--- config.mk ---
export PLATFORM = ihp-sg13g2
export DESIGN_NAME = ram16_arbiter
export DESIGN_NICKNAME = d
export VERILOG_FILES = /design/src/rtl/ram16_arb_pkg.sv /design/src/rtl/rr_arb2.sv /design/src/rtl/ram16_arbiter.sv
export SDC_FILE = /design/constraint.sdc
export NUM_CORES = 1
export LEC_CHECK = 0
export BUFFER_PORTS_ARGS = -buffer_cell sg13g2_buf_4
export CORE_ASPECT_RATIO = 1.5
export CORE_UTILIZATION = 44
export CTS_BUF_LIST = sg13g2_buf_16
export DETAILED_ROUTE_END_ITERATION = 10
export PLACE_DENSITY = 0.73
export SLEW_MARGIN = 10
export SYNTH_ARGS = -nofsm -noshare
export SYNTH_HDL_FRONTEND = slang
export SYNTH_HIERARCHICAL = 1
export SYNTH_SLANG_ARGS = --single-unit
--- constraint.sdc ---
create_clock -name CLK -period 1 [get_ports CLK]
set_input_delay 0.1 -clock CLK [delete_from_list [all_inputs] [get_ports CLK]]
set_output_delay 0.1 -clock CLK [all_outputs]
set_load 0.02 [all_outputs]
--- src/rtl/ram16_arb_pkg.sv ---
// rtl/ram16_arb_pkg.sv - shared state encoding and requester count for the RAM_16 arbiter
package ram16_arb_pkg;

  localparam int NREQ = 2;

  typedef enum logic [1:0] {
    IDLE   = 2'd0,
    ISSUE  = 2'd1,
    RDWAIT = 2'd2
  } state_t;

endpackage

--- src/rtl/rr_arb2.sv ---
// rtl/rr_arb2.sv - two-way round-robin grant: ptr has priority, the other wins if ptr is idle
module rr_arb2 (
  input  logic [1:0] valid,
  input  logic       ptr,
  output logic [1:0] grant
);

  logic other;
  assign other = ~ptr;

  always_comb begin
    grant = 2'b00;
    if (valid[ptr]) begin
      grant[ptr] = 1'b1;
    end else if (valid[other]) begin
      grant[other] = 1'b1;
    end
  end

endmodule

--- src/rtl/ram16_arbiter.sv ---
// rtl/ram16_arbiter.sv - serialises two requesters' read/write commands onto one single-port RAM_16
module ram16_arbiter
  import ram16_arb_pkg::*;
#(
  parameter int Width  = 16,
  parameter int Depth  = 8,
  parameter int ADD_WD = 3
) (
  input  logic                     CLK,
  input  logic                     RST,
  input  logic [NREQ-1:0]          req_valid,
  input  logic [NREQ-1:0]          req_we,
  input  logic [NREQ*ADD_WD-1:0]   req_addr,
  input  logic [NREQ*Width-1:0]    req_wdata,
  output logic [NREQ-1:0]          req_ready,
  output logic [NREQ-1:0]          rsp_valid,
  output logic [Width-1:0]         rsp_rdata,
  output logic                     ram_wr_en,
  output logic                     ram_rd_en,
  output logic [ADD_WD-1:0]        ram_addr,
  output logic [Width-1:0]         ram_wr_data,
  input  logic [Width-1:0]         ram_rd_data
);

  if (Depth != (1 << ADD_WD)) begin : g_depth_check
    $error("ram16_arbiter: Depth must equal 2**ADD_WD");
  end

  state_t              state;
  logic                rr_ptr;
  logic                owner;
  logic                cmd_we;
  logic [1:0]          grant;
  logic                xfer;
  logic                win;
  logic [ADD_WD-1:0]   sel_addr;
  logic [Width-1:0]    sel_wdata;

  rr_arb2 u_rr_arb2 (
    .valid (req_valid),
    .ptr   (rr_ptr),
    .grant (grant)
  );

  // ready is held low while reset is asserted so no command is accepted into a reset edge
  assign req_ready = (state == IDLE && !RST) ? grant : 2'b00;
  assign xfer      = |req_ready;
  assign win       = req_ready[1];
  assign sel_addr  = win ? req_addr[ADD_WD +: ADD_WD] : req_addr[0 +: ADD_WD];
  assign sel_wdata = win ? req_wdata[Width +: Width]  : req_wdata[0 +: Width];

  always_ff @(posedge CLK) begin
    if (RST) begin
      state       <= IDLE;
      rr_ptr      <= 1'b0;
      owner       <= 1'b0;
      cmd_we      <= 1'b0;
      rsp_valid   <= '0;
      rsp_rdata   <= '0;
      ram_wr_en   <= 1'b0;
      ram_rd_en   <= 1'b0;
      ram_addr    <= '0;
      ram_wr_data <= '0;
    end else begin
      rsp_valid <= '0;
      case (state)
        IDLE: begin
          if (xfer) begin
            owner       <= win;
            cmd_we      <= req_we[win];
            ram_wr_en   <= req_we[win];
            ram_rd_en   <= ~req_we[win];
            ram_addr    <= sel_addr;
            ram_wr_data <= sel_wdata;
            rr_ptr      <= ~win;
            state       <= ISSUE;
          end
        end
        ISSUE: begin
          ram_wr_en <= 1'b0;
          ram_rd_en <= 1'b0;
          state     <= cmd_we ? IDLE : RDWAIT;
        end
        RDWAIT: begin
          // RAM read data is registered, so it is valid in the cycle after the RdEn edge
          rsp_rdata        <= ram_rd_data;
          rsp_valid[owner] <= 1'b1;
          state            <= IDLE;
        end
        default: state <= IDLE;
      endcase
    end
  end

endmodule
**After elaboration in Yosys (flattened, before gate mapping)**

Cells that the tools add are included.

- Input port bits: 60
- Output and inout port bits: 41
- Register bits after elaboration: 44

- Bitwise operators: 4
- Mux-type cells: 24
- Magnitude comparators: 7
- Equality and inequality tests: 3
- Reductions and logical operators: 11

Operator list:

| cell | count |
|---|---|
| $mux W16 | 1 |
| $mux W1 | 11 |
| $mux W2 | 5 |
| $lt A1 B2 Y1 const B | 4 |
| $logic_and A1 B1 Y1 | 4 |
| $not A1 Y1 | 4 |
| $pmux W1 S2 | 2 |
| $pmux W2 S2 | 1 |
| $reduce_and A2 Y1 | 2 |
| $reduce_or A2 Y1 | 2 |
| $demux W1 S1 | 3 |
| $ge A1 B1 Y1 const B | 3 |
| $mux W3 | 1 |
| $eq A2 B1 Y1 const B | 1 |
| $eq A2 B2 Y1 const B | 1 |
| $logic_not A2 Y1 | 1 |
| $ne A2 B2 Y1 const B | 1 |
| $reduce_bool A2 Y1 | 1 |
| $logic_not A1 Y1 | 1 |

**Logic depth before layout (Yosys ltp)**

Gate-level depths: netlist (run 1).

- Word-level depth: 13
- Gate-level depth with buffers: 9
- Depth with buffers taken out: 7

**Hierarchy**

Netlist (run 1), hierarchy kept.

Modules (own cells, without submodules):

| module | area each (um^2) | sequential area each (um^2) | instances | cells an instance |
|---|---|---|---|---|
| ram16_arbiter | 3862.7 | 2155.5 | 1 | 212 |
| rr_arb2 | 32.7 | 0.0 | 1 | 4 |

**Least setup slack after synthesis (run 1)**

Ideal clock, no wire load.

- Path type: register to register
- From: register rr_ptr
- To: register ram_rd_en
- Library setup time: 0.117 ns
- Clock period less this slack: 1.009 ns
- Cell stages (with the launch flop): 7
- Data required time: 0.883 ns
- Arrival: 0.892 ns
- Path buffers: 0
- Setup slack: -0.009 ns
- Path through: dfrbpq_1 nand2b_1 and2_1 nor2b_2 nand2_2 a21oi_1 a21o_1

- Cells in the longest elaborated chain, start to end: 13
- Elaborated cells between the ends (all ways): 26
- Classes of those cells: order compare (4); eq/ne (1); mux (15); bitwise (2); reduce/logical (4)

RTL lines:

| element | line | text |
|---|---|---|
| from (decl) | ram16_arbiter.sv:30 | `logic rr_ptr;` |
| from (signal assigned) | ram16_arbiter.sv:75 | `rr_ptr <= ~win;` |
| $not A1 Y1 | rr_arb2.sv:9 | `assign other = ~ptr;` |
| $lt A1 B2 Y1 (implied by the code) / $ge A1 B1 Y1 (equally long branches) | rr_arb2.sv:16 | `grant[other] = 1'b1;` |
| $logic_and A1 B1 Y1 (implied by the code) | rr_arb2.sv:16 |  |
| $mux W1 (implied by the code) | rr_arb2.sv:16 |  |
| $demux W1 S1 | rr_arb2.sv:16 |  |
| $mux W2 | rr_arb2.sv:15 | `end else if (valid[other]) begin` |
| $mux W2 (*) | rr_arb2.sv:13 | `if (valid[ptr]) begin` |
| net grant[1] | ram16_arbiter.sv:33 | `logic [1:0] grant;` |
| $mux W2 (*) | ram16_arbiter.sv:46 | `assign req_ready = (state == IDLE && !RST) ? grant : 2'b00;` |
| $mux W1 (implied by the code) (2 in a row) | ram16_arbiter.sv:72 | `ram_rd_en <= ~req_we[win];` |
| $not A1 Y1 | ram16_arbiter.sv:72 |  |
| $mux W1 | ram16_arbiter.sv:68 | `if (xfer) begin` |
| $pmux W1 S2 | ram16_arbiter.sv:66 | `case (state)` |
| to (signal assigned) | ram16_arbiter.sv:72 |  |
| to (decl) | ram16_arbiter.sv:19 | `output logic ram_rd_en,` |

The timed path passes the listed nets; every way through them passes the cells marked *. The select of a mux whose other input is x is not followed.
A chain may end at the register's enable or synchronous reset.

**Worst setup path after layout (run 1)**

- From: register rr_ptr
- To: register ram_wr_data[4]

- Cells in the longest elaborated chain, start to end: 10
- Elaborated cells between the ends (all ways): 21
- Classes of those cells: order compare (4); mux (12); bitwise (1); reduce/logical (4)

RTL lines:

| element | line | text |
|---|---|---|
| $not A1 Y1 | rr_arb2.sv:9 |  |
| $lt A1 B2 Y1 (implied by the code) / $ge A1 B1 Y1 (equally long branches) | rr_arb2.sv:16 |  |
| $logic_and A1 B1 Y1 (implied by the code) | rr_arb2.sv:16 |  |
| $mux W1 (implied by the code) | rr_arb2.sv:16 |  |
| $demux W1 S1 | rr_arb2.sv:16 |  |
| $mux W2 | rr_arb2.sv:15 |  |
| $mux W2 (*) | rr_arb2.sv:13 |  |
| net grant[1] | ram16_arbiter.sv:33 |  |
| $mux W2 (*) | ram16_arbiter.sv:46 |  |
| $reduce_or A2 Y1 | ram16_arbiter.sv:47 | `assign xfer = \|req_ready;` |
| $reduce_and A2 Y1 (no line) | n/a |  |
| to (signal assigned) | ram16_arbiter.sv:74 | `ram_wr_data <= sel_wdata;` |
| to (decl) | ram16_arbiter.sv:21 | `output logic [Width-1:0] ram_wr_data,` |

Marked as above.

==> out/qor.txt, run 1 <==
================================================================================
Result of the run ................................................. finished, violations left
Violated checks ................................................... negative setup slack
Total via count in the routed design ..............................        1,897
Warnings, synthesis ...............................................            4
Antenna cells .....................................................            0
Critical Path Start Type ..........................................         flop
Via count of the first global-routing pass ........................        1,995
Worst endpoint data arrival time ..................................      1060 ps
Static leakage ....................................................       202 nW
Minimum clock period after layout .................................      1020 ps
Number of top-level pins ..........................................          101
Starting DRT DRC Count ............................................           74
Storage cell area .................................................    2160 um^2
Initial standard-cell utilization of the core .....................        45.0%
Average vias per placed instance ..................................         4.75
CTS sink cnt ......................................................           44
Sequential share of the synthesized area ..........................        55.3%
Height of the die .................................................       150 um
Floorplan Core Area ...............................................    8650 um^2
Count of buffers from port buffering ..............................          100
Wire length of the first global-routing pass ......................    13,200 um
Clock tree from TritonCTS .........................................        built
Worst-margin pin slew .............................................       164 ps
Post-route Metal2 wirelength ......................................      5570 um
Metal4 WL post-DR .................................................        68 um
Overall global routing resource usage .............................        7.49%
Die boundary width ................................................       112 um
Post-layout worst setup margin ....................................     -20.8 ps
Sum of negative setup slack .......................................      -138 ps
Remaining global-route overflow ...................................            0
Insertion delay to the later sink of the worst-skew pair ..........       160 ps
Syn Area/Cell .....................................................    18.0 um^2
DR WL Metal3 ......................................................      3320 um
Leading cell types in the layout, fill and taps excluded .......... buf_4, nand2_1, dfrbpq_1, tiehi, a21oi_1
Type of the worst setup path ...................................... flop to flop
Post-route standard cell area excluding fillers ...................    6460 um^2
Tap Cells .........................................................            0
HPWL after detailed placement .....................................      7450 um
Max Slew Vio Count ................................................            0
Fraction of final layout cells sized beyond drive strength 1 ......        41.4%
Bufs on Longest Clock Path ........................................            2
Critical path peak fanout .........................................            5
Wire length per cell ..............................................      22.4 um
Routed wire length ................................................      8960 um
WP data required ..................................................      1040 ps
Number of hold-repair buffers added at the cts stage ..............            0
Fraction of post-synthesis cell area in the top cell type by area .        55.3%
Area used by multi-input combinational logic ......................    1450 um^2
Cell count after synthesis ........................................          216
Cell area power density ...........................................  804 nW/um^2
H-tree depth ......................................................            3
Filler cell count in the final layout .............................          378
Detailed-routing iteration count for the pre-antenna-repair pass ..            4
Max-fanout violation count ........................................            0
Area of the mapped netlist ........................................    3900 um^2
Synthesis-to-finish area growth ...................................        65.9%
Cell types with the largest area share after synthesis ............ dfrbpq_1, nand2_1, a21oi_2
Final hold slack ..................................................       106 ps
Peak Freq .........................................................    0.980 GHz
Routability-driven placement congestion ratio .....................        0.540
Register bit total from synthesis .................................           44
Area of placed instances ..........................................    5860 um^2
Number of buffers added by the clock tree synthesis step ..........            9
Count of maximum capacitance violations ...........................            0
DRC violation count after routing .................................            0
Clock root buffer .................................................       buf_16
IR Drop Worst-Case VDD ............................................    0.00785 V
Headroom to the max-slew limit ....................................        93.5%
Commonest non-fill, non-tap cell in the layout ....................        buf_4
Setup repair after global routing missed its margin ...............         true
Largest area contributor in the synthesized netlist ...............     dfrbpq_1
Final clock period utilization by the worst path ..................         102%
Tot Pwr ...........................................................    0.00520 W
Clock transition at path regs .....................................        20 ps
Antenna violations before repair ..................................            0
Net total in the final layout .....................................          457
Critical path capture point type ..................................         flop
Remaining antenna violation count .................................            0
Maximum number of pins on one net before global-route repair ......            9
Path class of the lowest-slack min-delay path ..................... input pin to flop
Post-Route Skew ...................................................      1.31 ps
Standard-cell row count ...........................................           30
Count of endpoints failing hold in the final timing report ........            0
Die Outline Area ..................................................  16,800 um^2
Count of endpoints failing setup in the final report ..............           15
Number of distinct library cells after synthesis ..................           27
================================================================================
synth_stat cells (all sizes together):
master	number
o21ai	17
a22oi	5
a21oi	54
or2	1
inv	8
tiehi	1
nor2b	1
and2	2
nand2b	1
dfrbpq	44
nor3	2
nand2	55
nor2	5
nor4	1
a221oi	1
or3	2
and3	2
a21o	1
buf	13
layout make-up:
class | instances | share of cell area (%)
tie | 44 | 4.94
timing repair buffer | 140 | 31.5
inverter | 8 | 1.21
clock buffer | 9 | 6.32
sequential | 44 | 33.4
clock inverter | 4 | 0.337
multi-input combinational | 150 | 22.4
cell families (layout without fill, tap and decap cells):
family | count (synthesis) | count (layout) | share of synthesized area, %
other | 1 | 44 | 0.186
AOI/OAI and AO/OA | 78 | 78 | 21.7
DFF | 44 | 44 | 55.3
and+or+nand+nor | 72 | 72 | 14.8
buffers and inverters | 21 | 161 | 8.01
critical path, stage by stage (launching register included):
cell and delay, ps:
dfrbpq_1 170, nand2b_1 70, and2_2 110, nor2_1 40, or3_1 170, buf_16 110
buf_2 110, a21oi_2 70, a21oi_1 60
stage by stage:
| stage | worst slack [ps] | util, % | std cells |
|---|---|---|---|
| after global routing | -79.0 | 74.7 | 399 |
| after floorplan | 11.8 | - | 259 |
| final | -20.8 | 74.7 | 399 |
| after detailed placement | -29.3 | 67.8 | 379 |
| after global placement | -1.34 | 67.8 | 379 |
| after CTS | -26.9 | 74.1 | 398 |
worst paths after layout:
check	start	endpoint	slack, ps	cells after the start
max	rr_ptr	ram_wr_data[4]	-20	8
min	req_wdata[2]	ram_wr_data[2]	110	3
max reg2reg	rr_ptr	ram_wr_data[4]	-20	8
min reg2reg	cmd_we	state[1]	270	1
where the power goes:
part           internal [W]  switching [W]
registers           0.00254      0.0000406
clock network       0.00132       0.000544
logic              0.000409       0.000340
total               0.00427       0.000924
registers in the layout, summed over array words and instances (netlist names):
name	flops
state	2
rr_ptr	1
cmd_we	1
rsp_rdata	16
ram_addr	3
ram_rd_en	1
ram_wr_data	16
ram_wr_en	1
rsp_valid	2
owner	1
metal layers:
| layer | vias to the layer above | GRT usage (%) | part of all wire (%) |
|---|---|---|---|
| Metal5 | - | 0 | 0 |
| Metal4 | 0 | 0 | 0.76 |
| Metal3 | 17 | 9.94 | 37 |
| Metal2 | 787 | 21.6 | 62 |
| Metal1 | 1093 | - | - |
what timing repair did:
item                                    in CTS  in global routing
pin swaps                                    3                  6
setup buffers                                6                  2
resized for setup                            7                  7
endpoints found under the setup margin      15                 26
cloned                                       0                  0
Note: power is estimated with default switching activity, not from simulation.
==> run 2, diff against run 1 <==
--- a/config.mk
+++ b/config.mk
@@ -6,7 +6,7 @@
 export NUM_CORES = 1
 export LEC_CHECK = 0
 export BUFFER_PORTS_ARGS = -buffer_cell sg13g2_buf_4
-export CORE_ASPECT_RATIO = 1.5
+export CORE_ASPECT_RATIO = 0.6
 export CORE_UTILIZATION = 44
 export CTS_BUF_LIST = sg13g2_buf_16
 export DETAILED_ROUTE_END_ITERATION = 10
==> out/qor.txt, run 2 (synthesis gave the netlist of run 1 again) <==
===============================================================================
Critical path capture point type .................................         flop
CP max stage cell ................................................     dfrbpq_1
Violated checks .................................................. negative setup slack
Remaining antenna violation count ................................            0
Overall global routing resource usage ............................        7.89%
Peak Freq ........................................................    0.918 GHz
Fraction of final layout cells sized beyond drive strength 1 .....        45.2%
Routability-driven placement congestion ratio ....................        0.567
Area used by multi-input combinational logic .....................    1510 um^2
Synthesis-to-finish area growth ..................................        70.9%
Min-Delay Path Depth .............................................            3
Share of the core filled with cells in the final layout ..........        80.9%
Commonest non-fill, non-tap cell in the layout ...................        buf_4
DR WL Metal3 .....................................................      4300 um
Worst flop-to-flop path startpoint ...............................       rr_ptr
Path class of the lowest-slack min-delay path .................... input pin to flop
Initial standard-cell utilization of the core ....................        47.3%
Die boundary width ...............................................       156 um
Wire length per cell .............................................      24.2 um
Critical Path Stages .............................................            7
Max-fanout violation count .......................................            0
Clock transition at path regs ....................................        20 ps
Net total in the final layout ....................................          465
Static leakage ...................................................       167 nW
Setup slack, reg-to-reg ..........................................       -90 ps
Fraction of power spent switching nets ...........................        18.6%
Cell family contributing the most delay on the critical path ..... simple AND/OR/NAND/NOR gates
Critical R2R Capture .............................................    ram_rd_en
Cell count of the worst reg-to-reg path ..........................            7
Filler cell count in the final layout ............................          334
Result of the run ................................................ finished, violations left
Number of top-level pins .........................................          101
Total via count in the routed design .............................        2,048
Floorplan Core Area ..............................................    8230 um^2
Metal4 WL post-DR ................................................        68 um
Count of maximum capacitance violations ..........................            0
WP data required .................................................      1040 ps
Inst Count DP ....................................................          377
Setup repair after global routing missed its margin ..............         true
Minimum clock period after layout ................................      1090 ps
Starting DRT DRC Count ...........................................           84
Antenna cells ....................................................            0
Final clock period utilization by the worst path .................         109%
Standard-cell row count ..........................................           18
Number of buffers added by the clock tree synthesis step .........            9
Average vias per placed instance .................................         5.03
Worst endpoint data arrival time .................................      1130 ps
End of the worst hold path ....................................... rsp_rdata[14]
Antenna violations before repair .................................            0
HPWL after detailed placement ....................................      7450 um
Headroom to the max-slew limit ...................................        92.3%
Count of endpoints failing setup in the final report .............           23
Post-route Metal2 wirelength .....................................      5480 um
Critical path peak fanout ........................................            4
Delay of the slowest cell on the worst path ......................       170 ps
Critical Path Start Type .........................................         flop
Worst-margin pin slew ............................................       194 ps
Hold_sp .......................................................... ram_rd_data[14]
CTS sink cnt .....................................................           44
Count of endpoints failing hold in the final timing report .......            0
IR Drop Worst-Case VDD ...........................................     0.0241 V
Largest registers ................................................ ram_wr_data x16, rsp_rdata x16, ram_addr x3
Via count of the first global-routing pass .......................        2,118
Routed wire length ...............................................      9850 um
Type of the worst setup path ..................................... flop to flop
Combinational cell fraction of total power .......................        15.4%
Clock tree from TritonCTS ........................................        built
Cell area power density ..........................................  793 nW/um^2
Number of standard cells in the layout, taps in and fillers out ..          407
Ordered cell list for the critical path .......................... nand2b_1, and2_2, nor2b_2, nand2_2, buf_1, a21oi_2, a21o_1
Switching power summed over all nets .............................   0.000979 W
Height of the die ................................................       108 um
Final hold slack .................................................       105 ps
Maximum number of pins on one net before global-route repair .....            9
Tot Pwr ..........................................................    0.00528 W
DRC violation count after routing ................................            0
Die Outline Area .................................................  16,900 um^2
Wire length of the first global-routing pass .....................    14,400 um
Max Slew Vio Count ...............................................            0
Sum of negative setup slack ......................................     -1400 ps
Clock root buffer ................................................       buf_16
H-tree depth .....................................................            3
Post-Route Skew ..................................................      3.32 ps
Clock network power share ........................................        35.6%
Bufs on Longest Clock Path .......................................            2
Storage cell area ................................................    2160 um^2
Sequential share of power ........................................        49.0%
Post-layout worst setup margin ...................................     -89.1 ps
Cell internal power dissipation ..................................    0.00430 W
Remaining global-route overflow ..................................            0
Count of buffers from port buffering .............................          100
Leading cell types in the layout, fill and taps excluded ......... buf_4, nand2_1, dfrbpq_1, tiehi, a21oi_2
Insertion delay to the later sink of the worst-skew pair .........       160 ps
Crit path buffers/inverters ......................................            1
Tap Cells ........................................................            0
Detailed-routing iteration count for the pre-antenna-repair pass .            4
===============================================================================
==> run 2: cell types whose count changed in the layout (fill, tap and decap cells not counted), sizes merged <==
cell,delta
buf,+8
==> run 2: routing by layer <==
metal	share of wire, %	vias up	GRT usage (%)
Metal1	-	1107	-
Metal4	0.69	0	0
Metal5	0	-	0
Metal3	44	18	12.5
Metal2	56	923	20.1
==> run 2: cell type report <==
class                   count  share of cell area, %
clock buffers               9                   6.13
clock inverters             4                  0.327
inverters                   8                   1.17
multi-input cells         150                   22.7
flip-flops and latches     44                   32.4
tie cells                  44                   4.80
repair buffers            148                   32.5
==> run 2: power groups by stage <==
stage	Sequential (W)	Clock (W)	Combinational [W]
finish	0.00259	0.00188	0.000810
global route	0.00260	0.00197	0.000868
CTS	0.00259	0.00190	0.000732
detailed placement	0.00260	0	0.000690
global placement	0.00260	0	0.000682
floorplan	0.00265	0	0.000281
==> run 2: stage by stage <==
step / cell area, um^2 / setup slack, ps
after floorplan: 4210 / 11.8
after global placement: 5800 / -29.8
after detailed placement: 5800 / -77.9
after CTS: 6390 / -79.1
after global routing: 6660 / -188
final: 6660 / -89.1
==> run 2: tightest hold or removal path: cells and delay by family <==
family	cells	cell delay, ps
buffers and inverters	1	60
AOI/OAI and AO/OA	1	50
and+or+nand+nor	1	30
==> run 2: worst max path at each step <==
stage / startpoint / to / slack, ps
CTS: rr_ptr / req_ready[1] / -80
global route: rr_ptr / req_ready[1] / -190
detailed placement: rr_ptr / ram_wr_data[0] / -80
floorplan: rr_ptr / ram_rd_en / 10
finish: rr_ptr / ram_rd_en / -90
global placement: rr_ptr / ram_rd_en / -30
==> run 2: timing repair <==
action	in CTS	in global routing
gates resized for setup	12	34
hold buffers	0	0
gates cloned	0	0
pin swaps	11	27
endpoints found under the setup margin	23	25
setup buffers	8	11
